--- config.mk ---
export PLATFORM = ihp-sg13g2
export DESIGN_NAME = pic_priority_arbiter
export DESIGN_NICKNAME = d
export VERILOG_FILES = /design/src/rtl/pic_priority_arbiter.sv
export SDC_FILE = /design/constraint.sdc
export NUM_CORES = 1
export LEC_CHECK = 0
export ABC_AREA = 1
export BUFFER_PORTS_ARGS = -buffer_cell sg13g2_buf_2
export CAP_MARGIN = 0
export CORE_ASPECT_RATIO = 1.5
export CORE_MARGIN = 24
export CORE_UTILIZATION = 40
export DETAILED_ROUTE_END_ITERATION = 10
export SLEW_MARGIN = 30
export SYNTH_ARGS = -nofsm -noshare
export SYNTH_HDL_FRONTEND = slang
export SYNTH_SLANG_ARGS = --single-unit
--- constraint.sdc ---
create_clock -name clk -period 2.3 [get_ports clk]
set_clock_uncertainty 0.2 [all_clocks]
set_input_delay 0.23 -clock clk [delete_from_list [all_inputs] [get_ports clk]]
set_output_delay 0.23 -clock clk [all_outputs]
set_load 0.1 [all_outputs]
--- src/rtl/pic_priority_arbiter.sv ---
// 8259 interrupt scheduler: captures IR0-IR7 requests, resolves fully nested
// rotating priority against mask and ISR, sequences the two-pulse INTA
// acknowledge and executes OCW2 EOI / rotation commands.
module pic_priority_arbiter #(
  parameter int NUM_IR      = 8,
  parameter int SPURIOUS_IR = 7
) (
  input  logic              clk,
  input  logic              rst_n,
  input  logic [NUM_IR-1:0] irq_in,
  input  logic              ltim,
  input  logic [NUM_IR-1:0] mask,
  input  logic              aeoi,
  input  logic [4:0]        vector_base,
  input  logic              ocw2_wr,
  input  logic [2:0]        ocw2_cmd,
  input  logic [2:0]        ocw2_level,
  input  logic              inta_n,
  output logic              int_out,
  output logic [7:0]        vector_out,
  output logic              vector_valid,
  output logic [NUM_IR-1:0] irr,
  output logic [NUM_IR-1:0] isr
);

  localparam logic [2:0] SPUR_LVL = 3'(SPURIOUS_IR);

  // ACK1 is not a resting state: it is the action taken in the cycle of the
  // first inta_n fall, leaving the FSM in WAIT2.
  typedef enum logic [1:0] {
    ST_IDLE,
    ST_PEND,
    ST_WAIT2,
    ST_ACK2
  } state_t;

  // OCW2 {R, SL, EOI} command encodings.
  localparam logic [2:0] CMD_ROT_AEOI_CLR = 3'b000;
  localparam logic [2:0] CMD_NS_EOI       = 3'b001;
  localparam logic [2:0] CMD_SP_EOI       = 3'b011;
  localparam logic [2:0] CMD_ROT_AEOI_SET = 3'b100;
  localparam logic [2:0] CMD_ROT_NS_EOI   = 3'b101;
  localparam logic [2:0] CMD_SET_PRIO     = 3'b110;
  localparam logic [2:0] CMD_ROT_SP_EOI   = 3'b111;

  // Rotate right so that result bit k holds v[(k + n) mod 8].
  function automatic logic [7:0] rot_right(input logic [7:0] v, input logic [2:0] n);
    logic [15:0] d;
    d = {v, v} >> n;
    return d[7:0];
  endfunction

  // Index of the lowest set bit, or 8 when the vector is empty.
  function automatic logic [3:0] first_set(input logic [7:0] v);
    logic [3:0] r;
    r = 4'd8;
    for (int i = 7; i >= 0; i--) begin
      if (v[i]) r = 4'(i);
    end
    return r;
  endfunction

  state_t      state, state_nxt;
  logic        int_nxt;
  logic [7:0]  vector_nxt;
  logic        valid_nxt;
  logic [7:0]  irr_nxt, isr_nxt;
  logic [2:0]  prio_low, prio_nxt;
  logic        rotate_aeoi, rot_nxt;
  logic [2:0]  ack_level, level_nxt;
  logic        ack_spurious, spur_nxt;
  logic [7:0]  irq_prev;
  logic        inta_prev;

  logic        inta_fall, inta_rise;
  logic [2:0]  shift;
  logic [7:0]  req_rot, isr_rot, elig_rot;
  logic [3:0]  isr_first, win_first;
  logic [8:0]  above_isr;
  logic        elig_any, isr_any;
  logic [2:0]  winner, isr_top;

  assign inta_fall = inta_prev & ~inta_n;
  assign inta_rise = ~inta_prev & inta_n;

  // Priority resolution in a rotated frame where bit 0 is the highest level:
  // (prio_low + 1) maps to index 0, prio_low to index 7.
  assign shift     = prio_low + 3'd1;
  assign req_rot   = rot_right(irr & ~mask, shift);
  assign isr_rot   = rot_right(isr, shift);
  assign isr_first = first_set(isr_rot);
  assign isr_any   = |isr;
  assign isr_top   = isr_first[2:0] + shift;

  // Fully nested: only levels strictly above the highest in-service level.
  assign above_isr = (9'd1 << isr_first) - 9'd1;
  assign elig_rot  = req_rot & above_isr[7:0];
  assign elig_any  = |elig_rot;
  assign win_first = first_set(elig_rot);
  assign winner    = win_first[2:0] + shift;

  // Next-state, IRR/ISR update, OCW2 execution and acknowledge sequencing.
  always_comb begin
    // NOTE: every signal driven here gets a default first, so no path can
    // leave one unassigned and infer a latch.
    state_nxt  = state;
    int_nxt    = int_out;
    vector_nxt = vector_out;
    valid_nxt  = vector_valid;
    prio_nxt   = prio_low;
    rot_nxt    = rotate_aeoi;
    level_nxt  = ack_level;
    spur_nxt   = ack_spurious;
    isr_nxt    = isr;

    // Request capture: level mode mirrors the lines; edge mode sets on a
    // rising edge and drops the request once the line falls again.
    if (ltim) irr_nxt = irq_in;
    else      irr_nxt = (irr | (irq_in & ~irq_prev)) & irq_in;

    // OCW2 works on the pre-acknowledge ISR; an ACK1 set below overrides it.
    if (ocw2_wr) begin
      case (ocw2_cmd)
        CMD_NS_EOI: begin
          if (isr_any) isr_nxt[isr_top] = 1'b0;
        end
        CMD_SP_EOI: begin
          if (isr_any) isr_nxt[ocw2_level] = 1'b0;
        end
        CMD_ROT_NS_EOI: begin
          if (isr_any) begin
            isr_nxt[isr_top] = 1'b0;
            prio_nxt         = isr_top;
          end
        end
        CMD_ROT_SP_EOI: begin
          if (isr_any) begin
            isr_nxt[ocw2_level] = 1'b0;
            prio_nxt            = ocw2_level;
          end
        end
        CMD_SET_PRIO:     prio_nxt = ocw2_level;
        CMD_ROT_AEOI_SET: rot_nxt  = 1'b1;
        CMD_ROT_AEOI_CLR: rot_nxt  = 1'b0;
        default: ;
      endcase
    end

    case (state)
      ST_IDLE, ST_PEND: begin
        if (inta_fall) begin
          // ACK1: freeze the winner (or spurious level) for the whole cycle.
          if (elig_any) begin
            level_nxt       = winner;
            spur_nxt        = 1'b0;
            isr_nxt[winner] = 1'b1;
            if (!ltim) irr_nxt[winner] = 1'b0;
          end else begin
            level_nxt = SPUR_LVL;
            spur_nxt  = 1'b1;
          end
          int_nxt   = 1'b0;
          state_nxt = ST_WAIT2;
        end else if (state == ST_IDLE && elig_any) begin
          int_nxt   = 1'b1;
          state_nxt = ST_PEND;
        end else if (state == ST_PEND && !elig_any) begin
          int_nxt   = 1'b0;
          state_nxt = ST_IDLE;
        end
      end
      ST_WAIT2: begin
        if (inta_fall) begin
          vector_nxt = {vector_base, ack_level};
          valid_nxt  = 1'b1;
          state_nxt  = ST_ACK2;
        end
      end
      ST_ACK2: begin
        if (inta_rise) begin
          valid_nxt = 1'b0;
          if (aeoi && !ack_spurious) begin
            isr_nxt[ack_level] = 1'b0;
            if (rotate_aeoi) prio_nxt = ack_level;
          end
          state_nxt = ST_IDLE;
        end
      end
      default: state_nxt = ST_IDLE;
    endcase
  end

  // State, request/service registers and edge-detect history.
  always_ff @(posedge clk or negedge rst_n) begin
    if (!rst_n) begin
      state        <= ST_IDLE;
      int_out      <= 1'b0;
      vector_out   <= 8'h00;
      vector_valid <= 1'b0;
      irr          <= '0;
      isr          <= '0;
      prio_low     <= 3'd7;
      rotate_aeoi  <= 1'b0;
      ack_level    <= 3'd0;
      ack_spurious <= 1'b0;
      irq_prev     <= '0;
      inta_prev    <= 1'b1;
    end else begin
      // NOTE: non-blocking updates so every register samples the values
      // computed from the same pre-edge state.
      state        <= state_nxt;
      int_out      <= int_nxt;
      vector_out   <= vector_nxt;
      vector_valid <= valid_nxt;
      irr          <= irr_nxt;
      isr          <= isr_nxt;
      prio_low     <= prio_nxt;
      rotate_aeoi  <= rot_nxt;
      ack_level    <= level_nxt;
      ack_spurious <= spur_nxt;
      irq_prev     <= irq_in;
      inta_prev    <= inta_n;
    end
  end

endmodule
* Yosys cells after proc, flatten, opt, wreduce, memory -nomap -nowiden
Cells that the tools add are included.
** Word-level totals
- Flip-flop bits (word level) :: 45
- Input bits :: 33
** Cells by class
- Add/subtract/negate cells :: 4
- $lt $le $gt $ge :: 8
- Equal/unequal tests :: 12
- Shifts and indexed selects :: 3
- Muxes and demuxes :: 61
- Bitwise logic cells :: 20
- Reduce and logical (&&, ||, !) cells :: 25
** Operator list (count)
- 8-bit two-way mux :: 12
- 8-bit bitwise AND :: 8
- 3-bit two-way mux :: 16
- 8-bit NOT :: 6
- 4-bit two-way mux :: 8
- 8-bit one-hot mux with 2 select lines :: 2
- 16-bit by 3-bit >> shifter with 8-bit output :: 2
- 3-bit by 4-bit < comparator with 1-bit output (second input constant) :: 4
- 8-bit OR :: 2
- 8-bit OR reduction :: 2
- 1-bit demux with 3-bit select :: 4
- 3-bit == test (second input constant) :: 4
- 3-bit by 1-bit greater-or-equal comparator with 1-bit output (second input constant) :: 4
- 1-bit two-way mux :: 10
- 2-bit two-way mux :: 5
- 3-bit one-hot mux with 3 select lines :: 1
- 2-bit AND reduction :: 4
- 1-bit by 4-bit left shift with 8-bit output (first input constant) :: 1
- 8-bit by 1-bit subtractor with 8-bit output (second input constant) :: 1
- 1-bit logical AND :: 7
- 3-bit adder :: 2
- 2-bit one-hot mux with 3 select lines :: 1
- 3-bit AND reduction :: 2
- 2-bit OR reduction :: 3
- other kinds (15) :: 22

* Logic depth before layout (Yosys ltp)
Gate-level depths: netlist (run 1).
- Word-level depth :: 32
- Gate-level depth with buffers :: 28
- Gate-level depth less buffers :: 27

* Worst setup path after synthesis (run 1)
Ideal clock, no wire load.
- Kind :: register to register
- Start :: register isr[2]
- End :: register irr[3]
- Library setup time :: 0.124 ns
- Arrival time :: 2.190 ns
- Required time :: 1.976 ns
- Setup slack :: -0.214 ns
- Stages on the path, launching flop included :: 23
- Buffers on the path :: 0
- Clock period less this slack :: 2.514 ns
- Cells stage by stage :: dfrbpq_1 -> inv_1 -> o21ai_1 -> nand2_1 -> and2_1 -> a21o_2 -> and2_2 -> nand2_2 -> nand2_2 -> o21ai_1 -> nand2_1 -> nand2b_2 -> nand3_1 -> nand2_2 -> nand3_1 -> nand2_1 -> nand3_1 -> nand2_2 -> nand2_2 -> nand2_2 -> nand3_1 -> nand2_1 -> a21oi_2
** On the way
- Cells in the longest elaborated chain, start to end :: 31
** RTL lines
- start, declared :: line 23 : output logic [NUM_IR-1:0] isr
- start signal, assigned :: line 216 : isr <= isr_nxt;
- 16-bit by 3-bit >> shifter with 8-bit output (*) :: line 49 : d = {v, v} >> n;
- 4-bit two-way mux (7 in a row) :: line 58 : if (v[i]) r = 4'(i);
- 4-bit two-way mux (*) :: line 58
- 1-bit by 4-bit left shift with 8-bit output (*) :: line 96 : assign above_isr = (9'd1 << isr_first) - 9'd1;
- 8-bit by 1-bit subtractor with 8-bit output (*) :: line 96
- 8-bit bitwise AND (*) :: line 97 : assign elig_rot = req_rot & above_isr[7:0];
- 3-bit two-way mux (8 in a row) :: line 58
- 3-bit adder :: line 100 : assign winner = win_first[2:0] + shift;
- [... 3 more ...]
- 1-bit demux with 3-bit select :: line 157 : if (!ltim) irr_nxt[winner] = 1'b0;
- 8-bit NOT (no source line)
- 8-bit bitwise AND (no source line)
- 8-bit two-way mux :: line 157
- 8-bit two-way mux (*) :: line 153 : if (elig_any) begin
- 8-bit two-way mux (*) :: line 151 : if (inta_fall) begin
- 8-bit two-way mux (*) :: line 149 : case (state)
- named net irr_nxt[3] :: line 67 : logic [7:0] irr_nxt, isr_nxt;
- end signal, assigned :: line 215 : irr <= irr_nxt;
- end, declared :: line 22 : output logic [NUM_IR-1:0] irr,
Mark *: on every way through the listed nets, which the timed path passes. The rest lies on a longest branch.
A chain may end at the register's enable or synchronous reset.

* Final worst setup path (run 1)
- Start :: register prio_low[0]
- End :: register isr[4]
** On the way
- Cells in the longest elaborated chain, start to end :: 30
** RTL lines
- start, declared :: line 68 : logic [2:0] prio_low, prio_nxt;
- start signal, assigned :: line 217 : prio_low <= prio_nxt;
- 3-bit by 1-bit adder with 3-bit output (*) :: line 88 : assign shift = prio_low + 3'd1;
- 16-bit by 3-bit >> shifter with 8-bit output :: line 49
- 4-bit two-way mux (8 in a row) :: line 58
- 1-bit by 4-bit left shift with 8-bit output :: line 96
- 8-bit by 1-bit subtractor with 8-bit output :: line 96
- 8-bit bitwise AND :: line 97
- 3-bit two-way mux (8 in a row) :: line 58
- 3-bit adder :: line 100
- 3-bit by 4-bit < comparator with 1-bit output (not written as such) or 3-bit by 1-bit greater-or-equal comparator with 1-bit output (tied branches) :: line 156 : isr_nxt[winner] = 1'b1;
- 1-bit logical AND (not written as such) :: line 156
- 1-bit two-way mux (not written as such) :: line 156
- 1-bit demux with 3-bit select :: line 156
- 8-bit OR (no source line)
- 8-bit two-way mux :: line 153
- 8-bit two-way mux :: line 151
- 8-bit one-hot mux with 2 select lines (*) :: line 149
- named net isr_nxt[4] :: line 67
Marks and branches as above.

==> metrics.md, run 1 <==
| Metric | Value |
|---|---|
| Total congestion overflow | `0` |
| Crit-path max FO | `8` |
| TAP cells | `0` |
| I/O pin count | `roughly 60` |
| Metal2 WL | `9110 um` |
| Initial Util | `between 40% and 50%` |
| Worst-margin pin slew | `231 ps` |
| Remaining antenna violation count | `0` |
| WP data required | `between 2000 and 2500 ps` |
| #FFs+latches synth | `45` |
| Die W | `approximately 150 um` |
| Max-fanout violation count | `0` |
| Final worst-path cycle share | `114%` |
| Sink Count | `45` |
| Outcome | `complete, but fails checks` |
| Final WS setup | `-331 ps` |
| Setup WS pre-CTS | `-349 ps` |
| I/O Buffers | `58` |
| Die Area | `30100 um^2` |
| Initial antenna violation count | `0` |
| Vias in the first global route | `3862` |
| Ys Warns | `1` |
| Min Tclk post-route | `between 2000 and 3000 ps` |
| Failing checks | `setup timing` |
| Latest clock arrival within the worst-skew pair | `170 ps` |
| Routed WL per cell | `21.9 um` |
| Hold endpoint | `vector_out[3]` |
| Startpoint types | `flop` |
| Clock transition at path regs | `~30 ps` |
| Synthesized Nets | `540` |
| Largest net degree at the start of global routing | `9` |
| Netlist Area Pre-Place | `6230 um^2` |
| Clock root buffer | `buf_8` |
| Fin util | `a little over half` |
| Row cnt | `39` |
| Gate Count Post-Synth | `507` |
| RR Startpoint | `prio_low[0]` |
| Drt drc | `0` |
| GRT Util Overall | `7.03%` |
| Hold path depth | `2` |
| Ratio of cells with drive above 1 in the final layout | `around a quarter` |
| Share of the synthesized area in the top cell type | `a little over a third` |
| Sequential Area | `2220 um^2` |
| Routed wire length | `15600 um` |
| Fin nets | `approximately 740` |
| Worst setup EP type | `flop` |
| Initial detailed-routing violation count | `230` |
| Hold Crit Start | `vector_base[0]` |
| Fill count | `908` |
| Largest area contributor in the synthesized netlist | `dfrbpq_1` |
| Fmax achieved | `380 MHz` |
| CORE AREA | `15000 um^2` |
| Pins Over Slew Limit | `0` |
| Die height | `201 um` |
| Metal4 routed WL | `982 um` |
| Post-route setup TNS | `-5580 ps` |
| Area Growth Syn to Fin | `32.3%` |
| Unique masters post-synth | `31` |
| Worst EP arrival | `2480 ps` |
| Slew margin rel. | `90.8%` |
| Via count | `between 4000 and 5000` |
| Final setup fails | `23` |
| Metal3 routed WL | `around 5500 um` |
| CTS H-tree lvls | `3` |
| Area of the multi-input gates | `3600 um^2` |
| Worst-case clock buffer depth | `2` |
| Final Hold Fails | `0` |
| Max-cap violations | `0` |
| Worst reg2reg path depth | `25` |
| Sequential-to-total area share from yosys stat | `~35%` |
| First-pass GRT wire length | `24200 um` |
| Top post-synthesis cells by area | `dfrbpq_1, nand2_1, nand3_1` |
| RSZ-0062 raised after global routing | `yes` |
| CTS tree | `built` |
| Placer congestion estimate | `0.525` |
| Worst hold path type | `in -> reg` |
| CTS Buf Count | `9` |
| Critical path type | `reg -> reg` |
| Vias per cell | `around 5.7` |
| First-pass DRT Iterations | `4` |
| N_diodes | `0` |
| Mean Syn Cell Area | `12.3 um^2` |
| Reg2reg end | `isr[4]` |
| Critical Path Source | `prio_low[0]` |
| DP Wirelength | `12700 um` |
| Worst reg2reg setup slack | `-330 ps` |
==> registers in the layout, summed over array words and instances (netlist names) <==
| signal | flops |
|---|---|
| ack_level | 3 |
| state | 2 |
| vector_out | 8 |
| isr | 8 |
| irr | 8 |
| ack_spurious | 1 |
| vector_valid | 1 |
| irq_prev | 8 |
| int_out | 1 |
| rotate_aeoi | 1 |
| inta_prev | 1 |
| prio_low | 3 |
==> how the worst max path moves through the flow <==
stage,end,depth (start not counted)
2_1_floorplan,irr[3],26
3_3_place_gp,irr[7],26
3_5_place_dp,irr[7],25
4_1_cts,irr[7],26
5_1_grt,irr[7],26
6_report,isr[4],25
==> routing by layer <==
layer,part of all wire (%),vias up,GRT usage (%)
Metal3,35,143,8.85
Metal5,0,-,0
Metal1,-,2090,-
Metal4,6.3,0,0.0611
Metal2,59,1791,20.6
==> stage by stage <==
step	hold slack, ps	instances	cell area, um^2
final	54.1	711	8240
after global routing	37.5	711	8240
after CTS	45.4	702	8050
after detailed placement	72.4	658	7410
after global placement	77.2	658	7410
after floorplan	57.5	507	6250
==> cell usage in the layout, fill, tap and decap left out, types with 10 or more instances in the layout <==
master	n
a21oi_1	16
buf_1	121
buf_2	72
buf_8	14
dfrbpq_1	35
dfrbpq_2	10
inv_1	61
nand2_1	89
nand2_2	42
nand2b_1	16
nand3_1	65
nor2_1	22
o21ai_1	56
==> what timing repair did <==
action | 4_1_cts | 5_1_grt
gates resized for setup | 26 | 31
setup endpoints to repair | 23 | 25
hold buffers | 9 | 0
hold endpoints to repair | 10 | 0
setup buffers | 22 | 11
pin swaps | 26 | 24
==> Yosys cell counts (all sizes together) <==
master,count
xor2,2
nand2b,17
buf,17
nor3,7
nor2,30
a22oi,8
inv,65
nand4,2
and3,1
dfrbpq,45
and2,7
nand2,131
a21o,7
xnor2,8
a21oi,25
o21ai,56
mux2,6
nand3,65
nand3b,1
nor2b,6
a221oi,1
==> logic make-up (layout without fill, tap and decap cells) <==
family / count (synthesis) / count (layout) / synth area share, %
and+or+nand+nor: 267 / 267 / 36.1
AOI/OAI and AO/OA: 97 / 97 / 15.2
buffers and inverters: 82 / 286 / 9.23
DFF: 45 / 45 / 35.4
xor gates and xnor gates: 10 / 10 / 2.33
muxes: 6 / 6 / 1.75
==> area by class of cell <==
type	instances	area share, %
Sequential cell	45	27.0
Clock inverter	3	0.198
Clock buffer	13	2.93
Timing Repair Buffer	205	21.8
Multi-Input combinational cell	380	43.6
Inverter	65	4.49
==> critical path: stages (launching register included) <==
cell and delay, ps:
dfrbpq_2 230, xnor2_1 150, buf_8 120, nand2b_1 60, o21ai_1 70, nand2_1 80, o21ai_1 100, nand2_2 90
nand2_2 50, nand2_2 50, nand2_2 40, nand2_2 50, a21oi_2 90, nand3_1 140, nand2_1 70, nand2_2 50
nand2_2 40, nand2_2 50, a21oi_2 90, nand3_1 150, buf_2 120, nand2_2 50, buf_2 100, nand3_1 120
buf_1 110, nand2_2 30
Power of run 1 is not shown: default switching activity piles up to over one toggle a cycle in this logic, so the estimate is an artifact.
==> run 2: changes to the inputs <==
--- a/config.mk
+++ b/config.mk
@@ -8,10 +8,14 @@
 export ABC_AREA = 1
 export BUFFER_PORTS_ARGS = -buffer_cell sg13g2_buf_2
 export CAP_MARGIN = 0
+export CELL_PAD_IN_SITES_DETAIL_PLACEMENT = 2
+export CELL_PAD_IN_SITES_GLOBAL_PLACEMENT = 2
 export CORE_ASPECT_RATIO = 1.5
 export CORE_MARGIN = 24
-export CORE_UTILIZATION = 40
+export CORE_UTILIZATION = 32
 export DETAILED_ROUTE_END_ITERATION = 10
+export PLACE_DENSITY_LB_ADDON = 0.1
+export REMOVE_ABC_BUFFERS = 1
 export SLEW_MARGIN = 30
 export SYNTH_ARGS = -nofsm -noshare
 export SYNTH_HDL_FRONTEND = slang
==> metrics.md, run 2 (same netlist as run 1, synthesis figures left out) <==
| Metric | Value |
|---|---|
| Outcome | `complete, but fails checks (unchanged)` |
| Failing checks | `setup timing (unchanged)` |
| Total congestion overflow | `0 (unchanged)` |
| Cell family with most CP delay | `simple AND/OR/NAND/NOR gates (unchanged)` |
| Reg2reg end | `irr[1] (was isr[4])` |
| Die height | `219 um (was 201 um)` |
| CP dominant cell by count | `nand2_2 (unchanged)` |
| Remaining antenna violation count | `0 (unchanged)` |
| Worst reg2reg path depth | `29 (was 25)` |
| Initial detailed-routing violation count | `167 (was 230)` |
| CTS tree | `built (unchanged)` |
| WP data required | `2150 ps (about the same)` |
| Routed wire length | `19900 um (was 15600 um)` |
| Placer congestion estimate | `0.500 (was 0.525)` |
| Pins Over Slew Limit | `0 (unchanged)` |
| Slowest library cell on the worst path | `dfrbpq_2 (unchanged)` |
| Worst-margin pin slew | `270 ps (was 231 ps)` |
| Row cnt | `44 (was 39)` |
| Via count | `3986 (was 4024)` |
| First-pass DRT Iterations | `4 (unchanged)` |
| RR Startpoint | `prio_low[0] (unchanged)` |
| Clock transition at path regs | `30 ps (about the same)` |
| Die W | `162 um (was 150 um)` |
| I/O pin count | `59 (unchanged)` |
| Die Area | `35400 um^2 (was 30100 um^2)` |
| RSZ-0062 raised after global routing | `yes (unchanged)` |
| Max-fanout violation count | `0 (unchanged)` |
| Worst EP arrival | `2720 ps (was 2480 ps)` |
| Worst hold path type | `in -> reg (unchanged)` |
| N_diodes | `0 (unchanged)` |
| Final setup fails | `24 (was 23)` |
| CTS Buf Count | `9 (unchanged)` |
| Final worst-path cycle share | `124% (was 114%)` |
| Area Growth Syn to Fin | `33.9% (was 32.3%)` |
| Worst-case clock buffer depth | `2 (unchanged)` |
| Vias per cell | `5.59 (was 5.66)` |
| Crit-path max FO | `8 (unchanged)` |
| Initial Util | `32.9% (was 41.5%)` |
| Clock root buffer | `buf_8 (unchanged)` |
| CP peak stage delay | `230 ps (about the same)` |
| Fmax achieved | `349 MHz (was 380 MHz)` |
| Commonest non-fill, non-tap cell in the layout | `buf_1 (unchanged)` |
| Latest clock arrival within the worst-skew pair | `170 ps (about the same)` |
| Largest net degree at the start of global routing | `9 (unchanged)` |
| TAP cells | `0 (unchanged)` |
| Min Tclk post-route | `2860 ps (was 2630 ps)` |
| DP Wirelength | `15800 um (was 12700 um)` |
| Vias in the first global route | `4326 (was 3862)` |
| Routed WL per cell | `27.9 um (was 21.9 um)` |
| First-pass GRT wire length | `30200 um (was 24200 um)` |
| Most frequent cells in the layout | `buf_1, nand2_1, buf_2 (unchanged)` |
| I/O Buffers | `58 (unchanged)` |
| Slew margin rel. | `89.2% (was 90.8%)` |
| Critical path type | `reg -> reg (unchanged)` |
| Worst path depth | `29 (was 25)` |
| Startpoint types | `flop (unchanged)` |
| Ratio of cells with drive above 1 in the final layout | `26.2% (was 24.6%)` |
| GRT Util Overall | `7.51% (was 7.03%)` |
| Initial antenna violation count | `0 (unchanged)` |
| Drt drc | `0 (unchanged)` |
| Critical Path Source | `prio_low[0] (unchanged)` |
| Sink Count | `45 (unchanged)` |
| Fin util | `44.1% (was 54.9%)` |
| Worst reg2reg setup slack | `-560 ps (was -330 ps)` |
| CTS H-tree lvls | `3 (unchanged)` |
| Crit path capture | `irr[1] (was isr[4])` |
| CP bufs+invs | `6 (was 4)` |
| Max-cap violations | `0 (unchanged)` |
| Worst setup EP type | `flop (unchanged)` |
| Final WS setup | `-563 ps (was -331 ps)` |
| CORE AREA | `18900 um^2 (was 15000 um^2)` |
| Post-route setup TNS | `-10460 ps (was -5580 ps)` |
| Final Hold Fails | `0 (unchanged)` |
| Hold Crit Start | `vector_base[2] (was vector_base[0])` |
| Fin nets | `745 (was 739)` |
-- run 2: cell count changes in the layout (fill, tap and decap cells not counted), moves of 3 or more --
cell,change
buf_1,-12
buf_4,+3
dfrbpq_1,+8
a21oi_1,-3
nand2_1,-3
dfrbpq_2,-8
a21oi_2,+3
buf_2,+9
nand2_2,+3
-- run 2: worst register-to-register path, delay by kind of cell, from the launching register on --
kind	cells	stage delay, ps
xor+xnor	1	110
simple gates	21	1550
flops	1	230
compound gates	1	60
buf+inv	6	590
-- run 2: worst min-delay path by stage --
| stage | to | slack, ps | cells after the start |
|---|---|---|---|
| detailed placement | prio_low[0] | 80 | 1 |
| CTS | vector_out[5] | 40 | 2 |
| floorplan | prio_low[0] | 60 | 1 |
| finish | vector_out[5] | 50 | 2 |
| global route | vector_out[5] | 30 | 2 |
| global placement | ack_spurious | 80 | 2 |
-- run 2: final cells by class --
class	instances	area [um^2]
fill	1359	10600
clock buffer	9	212
multi-input combinational	380	3620
sequential	45	2210
timing repair buffer	211	1910
clock inverter	3	16.3
inverter	65	368
-- run 2: what timing repair did --
| item | in CTS | in global routing |
|---|---|---|
| hold endpoints to repair | 10 | 0 |
| setup buffers | 28 | 14 |
| pin swaps | 36 | 36 |
| endpoints found under the setup margin | 25 | 25 |
| hold buffers | 9 | 0 |
| gates resized for setup | 38 | 36 |
-- run 2: routing by layer --
layer	wire length, um	global-route usage (%)	vias up
Metal1	-	-	2103
Metal2	12300	21.8	1823
Metal3	7120	9.62	60
Metal4	522	0	0
Metal5	0	0	-
-- run 2: per-stage QoR --
step	instance area (um^2)	std cells	setup WS, ps	hold WS, ps
2_1_floorplan	6010	490	-709	57.5
3_3_place_gp	7380	656	-441	79.4
3_5_place_dp	7380	656	-525	79.5
4_1_cts	8110	702	-349	39.5
5_1_grt	8340	713	-746	32.5
6_report	8340	713	-563	51.7
Power of run 2 is left out for the same reason.
